[src/rtl/fifo_uart_tx_drain.sv]
// fifo_uart_tx_drain: pops FIFO words and sends each as a start/LSB-first data/stop serial frame
module fifo_uart_tx_drain #(
    parameter int WIDTH        = 8,
    parameter int CLKS_PER_BIT = 16,
    parameter int STOP_BITS    = 1
) (
    input  logic             clk,
    input  logic             rst,
    input  logic             enable,
    input  logic             fifo_empty_n,
    input  logic [WIDTH-1:0] fifo_data,
    output logic             fifo_rd,
    output logic             tx,
    output logic             busy,
    output logic [15:0]      frame_cnt
);
    localparam int BW = $clog2(CLKS_PER_BIT);
    localparam int CW = $clog2(WIDTH + 1);

    generate
        if (CLKS_PER_BIT < 2) begin : g_bad_cpb
            $error("CLKS_PER_BIT must be >= 2");
        end
        if (STOP_BITS != 1 && STOP_BITS != 2) begin : g_bad_stop
            $error("STOP_BITS must be 1 or 2");
        end
    endgenerate

    typedef enum logic [2:0] {IDLE, FETCH, START, DATA, STOP} state_t;

    state_t           state_q, state_d;
    logic [BW-1:0]    baud_q, baud_d;
    logic [CW-1:0]    bit_q, bit_d;
    logic [WIDTH-1:0] shift_q, shift_d;
    logic             tx_q, tx_d;
    logic [15:0]      frame_cnt_q, frame_cnt_d;
    logic             baud_end, data_end, stop_end;

    assign baud_end  = baud_q == BW'(CLKS_PER_BIT - 1);
    assign data_end  = bit_q == CW'(WIDTH - 1);
    assign stop_end  = bit_q == CW'(STOP_BITS - 1);
    assign tx        = tx_q;
    assign frame_cnt = frame_cnt_q;
    assign busy      = (state_q != IDLE) || fifo_rd;

    always_comb begin
        state_d     = state_q;
        baud_d      = baud_q;
        bit_d       = bit_q;
        shift_d     = shift_q;
        frame_cnt_d = frame_cnt_q;
        fifo_rd     = 1'b0;
        case (state_q)
            IDLE: begin
                fifo_rd = enable && fifo_empty_n && !rst;
                state_d = (enable && fifo_empty_n) ? FETCH : IDLE;
            end
            FETCH: begin
                shift_d = fifo_data;
                baud_d  = '0;
                bit_d   = '0;
                state_d = START;
            end
            START: begin
                baud_d  = baud_end ? '0 : baud_q + 1'b1;
                state_d = baud_end ? DATA : START;
            end
            DATA: begin
                baud_d  = baud_end ? '0 : baud_q + 1'b1;
                bit_d   = !baud_end ? bit_q : data_end ? '0 : bit_q + 1'b1;
                shift_d = baud_end ? shift_q >> 1 : shift_q;
                state_d = (baud_end && data_end) ? STOP : DATA;
            end
            STOP: begin
                baud_d      = baud_end ? '0 : baud_q + 1'b1;
                bit_d       = !baud_end ? bit_q : stop_end ? '0 : bit_q + 1'b1;
                state_d     = (baud_end && stop_end) ? IDLE : STOP;
                frame_cnt_d = (baud_end && stop_end) ? frame_cnt_q + 16'd1 : frame_cnt_q;
            end
            default: state_d = IDLE;
        endcase
        // tx follows the next state so the line changes exactly with the state register
        tx_d = (state_d == START) ? 1'b0 : (state_d == DATA) ? shift_d[0] : 1'b1;
    end

    always_ff @(posedge clk) begin
        if (rst) begin
            state_q     <= IDLE;
            baud_q      <= '0;
            bit_q       <= '0;
            shift_q     <= '0;
            tx_q        <= 1'b1;
            frame_cnt_q <= '0;
        end else begin
            state_q     <= state_d;
            baud_q      <= baud_d;
            bit_q       <= bit_d;
            shift_q     <= shift_d;
            tx_q        <= tx_d;
            frame_cnt_q <= frame_cnt_d;
        end
    end
endmodule
[config.mk]
export PLATFORM = asap7
export DESIGN_NAME = fifo_uart_tx_drain
export DESIGN_NICKNAME = d
export VERILOG_FILES = /design/src/rtl/fifo_uart_tx_drain.sv
export SDC_FILE = /design/constraint.sdc
export NUM_CORES = 1
export LEC_CHECK = 0
export BUFFER_PORTS_ARGS = -buffer_cell BUFx2_ASAP7_75t_R
export CAP_MARGIN = 25
export CORE_ASPECT_RATIO = 0.7
export CORE_MARGIN = 3
export CORE_UTILIZATION = 55
export CORNER = BC
export DETAILED_ROUTE_END_ITERATION = 6
export PLACE_DENSITY = 0.78
export SLEW_MARGIN = 10
export SYNTH_ARGS = -nofsm -noshare
export SYNTH_HDL_FRONTEND = slang
export SYNTH_SLANG_ARGS = --single-unit
[constraint.sdc]
# times in ps, capacitances in fF
create_clock -name clk -period 390 [get_ports clk]
set_clock_uncertainty 15 [all_clocks]
set_input_delay 58.5 -clock clk [delete_from_list [all_inputs] [get_ports clk]]
set_output_delay 58.5 -clock clk [all_outputs]
set_load 2 [all_outputs]
======== Yosys cells after proc, flatten, opt, wreduce, memory -nomap -nowiden ========
Cells that the tools add are included.
operators by class
  add/sub/neg operators ................... 3
  multiply operators ...................... 0
  divide/modulo/power cells ............... 0
  $lt $le $gt $ge ......................... 0
  eq/ne operators ......................... 10
  shift-type cells ........................ 0
  mux-type cells .......................... 17
  bitwise operators ....................... 0
  reduce and logical (&&, ||, !) cells .... 16
operators with widths
  operator                 number
  $mux W4                  5
  $add A16 B1 Y16 const B  1
  $pmux W8 S2              1
  $pmux W3 S5              1
  $eq A3 B2 Y1 const B     4
  $pmux W4 S3              1
  $add A4 B1 Y4 const B    2
  $mux W8                  1
  $pmux W4 S2              1
  $mux W3                  2
  $reduce_bool A3 Y1       2
  $mux W1                  5
  $eq A4 B3 Y1 const B     1
  $eq A4 B4 Y1 const B     1
  $logic_and A1 B1 Y1      4
  $logic_not A4 Y1         1
  $ne A2 B2 Y1 const B     2
  $reduce_and A2 Y1        2
  $reduce_bool A2 Y1       2
  $eq A3 B1 Y1 const B     1
  $eq A3 B3 Y1 const B     1
  $logic_not A3 Y1         1
  $reduce_and A3 Y1        1
  $reduce_or A3 Y1         1
  2 further kinds          2
storage, ports and cells
  register bits ........................... 36
  latch bits .............................. 0
  bits in writable memories ............... 0
  ROM bits ................................ 0
  bits of input ports ..................... 12
  output and inout bits ................... 19
  logic and storage cells ................. 53
  memories kept ........................... 0

======== Depth between registers and ports, before layout ========
Gate-level depths: netlist of the first run.
  depth after elaboration ................. 7
  depth in mapped cells ................... 7
  depth with buffers taken out ............ 5

======== Least setup slack after synthesis of the first run ========
No wires, ideal clock.
  kind .................................... reg-to-reg
  start point ............................. register baud_q[0]
  end point ............................... register frame_cnt_q[11], in the netlist frame_cnt[11]
  library setup time ...................... 15.2 ps
  arrival time ............................ 215.2 ps
  required time ........................... 359.8 ps
  path slack .............................. 144.6 ps
  cell stages (with the launch flop) ...... 8
  path buffers ............................ 2
  clock period less this slack ............ 245.4 ps
  cells stage by stage .................... DFFHQNx1 -> OR4x1 -> BUFx3 -> OR5x1 -> OR5x1 -> BUFx6f -> OAI21x1 -> AND3x2
on the way
  cells in the longest elaborated chain, start to end .. 3
ends and longest elaborated chain
  item                         line  RTL
  from (decl)                  32    logic [BW-1:0] baud_q, baud_d;
  from (signal assigned)       96    baud_q <= baud_d;
  $eq A4 B4 Y1                 39    assign baud_end = baud_q == BW'(CLKS_PER_BIT - 1);
  $logic_and A1 B1 Y1          78    frame_cnt_d = (baud_end && stop_end) ? frame_cnt_q + 16'd1 : frame_cnt_q;
  $reduce_and A2 Y1 (no line)  n/a
  to (signal assigned)         100   frame_cnt_q <= frame_cnt_d;
  to (decl)                    36    logic [15:0] frame_cnt_q, frame_cnt_d;
No other way between the ends.
A chain may end at the register's enable or synchronous reset.

======== Worst setup path after layout of the first run ========
  start point ............................. register baud_q[0]
  end point ............................... register frame_cnt_q[12], in the netlist frame_cnt[12]
Same word-level chain as after synthesis.

==> flow_summary.ini, run 1 <==
[sta]
slew_headroom = 0.785
fmax_ghz = 3.43
setup_viol = 0
hold_viol = 0
fin_crit_ps = 292
period_share = 0.748
slew_viol_final = 0
setup_ws_ps = 98.5
setup-tns-final_ps = 0
tightest_slew_ps = 68.8
rsz0062_at_grt = false

[final_layout]
syn_to_final_growth_pct = 11.4
final_common_cell = DFFHQNx1
layout-drive-gt1-share = 0.336
fin_cells = 289
antenna_cells = 0
final_cell_mix = DFFHQNx1, BUFx2, INVx1
layout.nets = 258
nFillCells = 266
final_util = 0.652

[power_and_ir_drop]
p_int_mw = 0.196
ir_drop_mv = 2.92
total_power_mw = 0.261
power.share.combinational = 0.089
p_sw_frac = 0.251
powerDensity_nw_per_um2 = 8290
p_clk_frac = 0.361
p_switching_mw = 0.0655
p_seq_frac = 0.550
leakage_nw = 19.0

[routing]
firstDrtPassIters = 4
routed_wl_microns = 532
dr_wl_m4_microns = 54
drt_iter0_markers = 105
via_per_inst = 6.75
wl_m2_microns = 227
wl_per_cell_microns = 1.84
drc = 0
dr_total_vias = 1951
wl_m3_microns = 227
postRouteAntennaNets = 0

[clock_tree]
clk_latency_ps = 39
cts.repair.resized = 0
h-tree-depth = 2
cts_setup_buffers = 0
clock_sinks = 36
cts-root-buf = BUFx2
cts_tree = built
cts.clk_slew.worst_paths_ps = 27
cts_hold_buf = 0
clockBufferDepth = 2
cts_buffers = 5

[place]
port_buffers = 30
place_ws_ps = 98.0
gp_congestion = 0.525
hpwl_microns = 409
dp_cells = 281

[setup_path]
critPathLaunch = baud_q[0]
crit_slowest_cell = OR5x1
rr_worst_depth = 5
cp.required_ps = 407
crit_arrival_ps = 309
crit_buf_inv = 0
startpoint_type = flip-flop
crit_type = flip-flop to flip-flop
slowest_delay_ps = 64
worstReg2RegStart = baud_q[0]
reg2reg_to = frame_cnt[12]
cpMostUsedCell = OR5x1
cp-end-kind = flip-flop
crit_chain = OR4x1, OR5x1, OR5x1, OAI21x1, AND3x2
cp.depth = 5
path_max_fanout = 13
cp_top_family = simple AND/OR/NAND/NOR gates
rrSetupSlack_ps = 98

[global_route]
grt_max_degree = 25
grt-ovfl-total = 0
grt_pass1_wl_microns = 851
grt_pass1_vias = 1732
grtUsageTotal = 0.0372

[logic_synthesis]
netlist_area_sq_um = 28.3
synth_cell_type_count = 30
yosys.area.top_type = DFFHQNx1
avgSynthCellArea_sq_um = 0.128
synth_top_cell_area_share = 0.371
ys_seq_elements = 36
ys_seq_area_frac = 0.371
yosysWarnings = 1
syn_nets = 233
synthesis.instances = 221
synth_area_leaders = DFFHQNx1, AOI211x1, INVx1

[worst_hold_path]
min_to = shift_q[6]
hold_path_depth = 3
worstHoldPathType = input pin to flip-flop
hold_start = fifo_data[6]

[floorplan]
initial_core_util = 0.585
die_area_sq_um = 175
coreArea_sq_um = 48.4
die_w_microns = 14.6
rows = 21
die_y_microns = 12
boundaryPins = 31

[flow_run]
cap_violations = 0

[status]
status = completed
==> through the flow <==
step	hold slack, ps	instance area, sq um
after global routing	18.7	31.5
after global placement	24.6	30.7
after CTS	18.9	31.5
final	20.0	31.5
after detailed placement	24.3	30.7
after floorplan	23.2	28.3
==> worst max path at each step <==
stage	endpoint	slack [ps]
detailed placement	frame_cnt[12]	98
finish	frame_cnt[12]	98
global placement	frame_cnt[11]	104
global route	frame_cnt[12]	90
floorplan	frame_cnt[11]	145
CTS	frame_cnt[12]	100
==> synth_stat cells <==
cell type	instances
DFFHQNx1	36
INVx1	31
AND2x2	15
OR3x1	14
NAND2x1	13
BUFx2	11
AND3x1	10
OR4x1	10
AO21x1	9
AOI211x1	8
OA211x2	8
OAI21x1	8
NOR2x1	7
OA21x2	5
OR2x2	5
XNOR2x1	5
XNOR2x2	5
OR5x1	4
AND3x2	3
AND5x1	2
AO32x1	2
BUFx6f	2
AND4x1	1
AO211x2	1
AO221x1	1
AO222x2	1
AO22x1	1
AOI221x1	1
BUFx3	1
NOR3x1	1
==> cell families (layout without fill, tap and decap cells) <==
logic type	after synthesis	after routing	share of synthesized area
flops	36	36	0.371
xor+xnor	10	10	0.0593
simple gates	85	85	0.279
compound gates	45	45	0.201
buf+inv	45	71	0.0897
==> state kept, by name (all words and copies together) (netlist names) <==
signal and flops:
frame_cnt 16, tx 1, state_q 3, baud_q 4
shift_q 8, bit_q 4
==> layer usage <==
metal	GRT usage	up-vias	part of all wire
M7	0	-	0
M6	0	0	0
M3	0.0598	116	0.43
M2	0.0903	1009	0.43
M1	-	802	-
M4	0.0175	24	0.10
M5	0.0157	0	0.043
==> final cells by class <==
class,instances,area (sq um),area share
Clock buffer,7,0.714,0.0227
Sequential cell,36,10.5,0.333
Timing Repair Buffer,32,2.36,0.0749
Inverter,31,1.36,0.0430
Tap cell,42,1.22,0.0389
Multi-Input combinational cell,140,15.3,0.484
Clock inverter,1,0.117,0.00370
==> worst register-to-register path: cells and delay by family, from the launching register on <==
family	cells	stage delay (ps)
AO/OA/AOI/OAI	1	17
flip-flops	1	53
AND/OR/NAND/NOR	4	200
==> power by group through the flow <==
stage,clock network (mW),registers (mW),logic [mW]
3_5_place_dp,0,0.149,0.0233
3_3_place_gp,0,0.149,0.0231
4_1_cts,0.0953,0.144,0.0234
6_report,0.0942,0.144,0.0233
5_1_grt,0.0997,0.144,0.0246
2_1_floorplan,0,0.149,0.0184
(Power assumes the default switching activity.)
==> run 2, diff against run 1 <==
- ABC_AREA: default -> 1
- clock period: 390 -> 270 ps (I/O delays scaled with it)
==> run 2 against run 1 <==
Sequential power up 46%. Largest cell class unchanged. Area after synthesis up 9.7%. Critical path depth up 1. Synthesized cell count up 15%. Critical endpoint is now busy.
==> flow_summary.ini, run 2 <==
[clock_tree]
clk_latency_ps = 39
cts_hold_buf = 0
cts.clk_slew.worst_paths_ps = 25
cts_buffers = 5
clockBufferDepth = 2
cts_tree = built
h-tree-depth = 2
cts-root-buf = BUFx2
cts.repair.resized = 0
cts_setup_buffers = 0
clock_sinks = 36

[logic_synthesis]
ys_seq_area_frac = 0.338
synth_area_leaders = DFFHQNx1, NOR2x1, NAND2x1
ys_seq_elements = 36
synthTopCellsByCount = INVx1, DFFHQNx1, NOR2x1, NAND2x1, AOI21x1
netlist_area_sq_um = 31.0
ys.flop_type = DFFHQNx1
synth_top_cell_area_share = 0.338
syn_nets = 267
yosysWarnings = 1
yosys.area.top_type = DFFHQNx1
avgSynthCellArea_sq_um = 0.122
yosysMostFrequentCell = INVx1
synthesis.instances = 255
async_reset_ff_frac = 0
synth_cell_type_count = 27

[final_layout]
largest_register_ffs = 16
final_common_cell = INVx1
multi_input_area_sq_um = 18.2
ff_latch_area_sq_um = 10.5
final_cell_mix = INVx1, DFFHQNx1, BUFx2
layout-drive-gt1-share = 0.293
final_util = 0.662
fin_area_sq_um = 35.1
layout.nets = 301
nFillCells = 295
antenna_cells = 0
syn_to_final_growth_pct = 12.9

[power_and_ir_drop]
ir_drop_mv = 3.85
powerDensity_nw_per_um2 = 10800
total_power_mw = 0.379
leakage_nw = 21.1

[setup_path]
critPathCapture = busy
worstReg2RegStart = baud_q[0]
cp-end-kind = primary output
critPathLaunch = state_q[1]
crit_slowest_cell = DFFHQNx1
rr_worst_depth = 7
cp.depth = 6
startpoint_type = flip-flop
slowest_delay_ps = 53
cp_top_family = simple AND/OR/NAND/NOR gates
crit_buf_inv = 1
cp.required_ps = 215
rrSetupSlack_ps = 42
reg2reg_to = frame_cnt[9]
path_max_fanout = 5
crit_chain = AND2x2, AND3x1, NAND2x1, NOR2x1, OR4x1, BUFx2
crit_arrival_ps = 193
crit_type = flip-flop to primary output

[sta]
fmax_ghz = 4.02
slew_headroom = 0.641
setup_viol = 0
slew_viol_final = 0
period_share = 0.921
fin_crit_ps = 249
tightest_slew_ps = 115
setup-tns-final_ps = 0
timing.hold.ws_ps = 8.23
rsz0062_at_grt = false
hold_viol = 0

[floorplan]
die_area_sq_um = 184
boundaryPins = 31
die_y_microns = 12.3
initial_core_util = 0.587
die_w_microns = 15.0
rows = 22
coreArea_sq_um = 52.9

[flow_run]
cap_violations = 0

[routing]
drc = 0
firstDrtPassIters = 4
dr_total_vias = 2072
drt_iter0_markers = 40
postRouteAntennaNets = 0
wl_per_cell_microns = 1.66
routed_wl_microns = 555
via_per_inst = 6.20

[worst_hold_path]
hold_path_depth = 2
worstHoldPathType = input pin to flip-flop

[global_route]
grt_max_degree = 18
grt_pass1_vias = 1894
grt-ovfl-total = 0
grtUsageTotal = 0.0371
grt_pass1_wl_microns = 895

[place]
placed_area_sq_um = 34.3
gp_congestion = 0.551
port_buffers = 30
hpwl_microns = 449

[status]
status = completed
## run 2: where the power goes
group | switching [mW] | internal (mW)
clock | 0.0688 | 0.0567
combinational | 0.0255 | 0.0175
sequential | 0.00448 | 0.206
total | 0.0987 | 0.280
## run 2: metal layers
layer,share of wire,vias up,global-route usage,routed length (microns)
M7,0,-,0,0
M6,0,0,0,0
M5,0.056,0,0.0149,31
M4,0.090,26,0.0198,50
M3,0.40,100,0.0589,221
M2,0.45,1062,0.0888,251
M1,-,884,-,-
## run 2: final cells by class
type	instances	area share
inverters	43	0.0553
repair buffers	32	0.0674
multi-input cells	171	0.520
clock buffers	7	0.0191
clock inverters	1	0.00208
flip-flops and latches	36	0.300
well taps	44	0.0366
## run 2: cell families (layout without fill, tap and decap cells)
family	after synthesis	count (layout)	synth area share
xor+xnor	2	2	0.0103
simple gates	110	110	0.362
flops	36	36	0.338
compound gates	59	59	0.215
buf+inv	48	83	0.0747
## run 2: worst min-delay path by stage
stage | from | to | slack (ps)
6_report | rst | frame_cnt[15] | 8
3_5_place_dp | baud_q[2] | baud_q[2] | 30
3_3_place_gp | frame_cnt[14] | frame_cnt[14] | 29
4_1_cts | rst | frame_cnt[5] | 8
2_1_floorplan | baud_q[2] | baud_q[2] | 27
5_1_grt | rst | frame_cnt[15] | 8
## run 2: per-stage QoR
step / instances / setup slack [ps]
floorplan: 255 / 66.9
global placement: 326 / 44.8
detailed placement: 326 / 41.5
CTS: 334 / 20.0
global route: 334 / 12.7
finish: 334 / 21.4
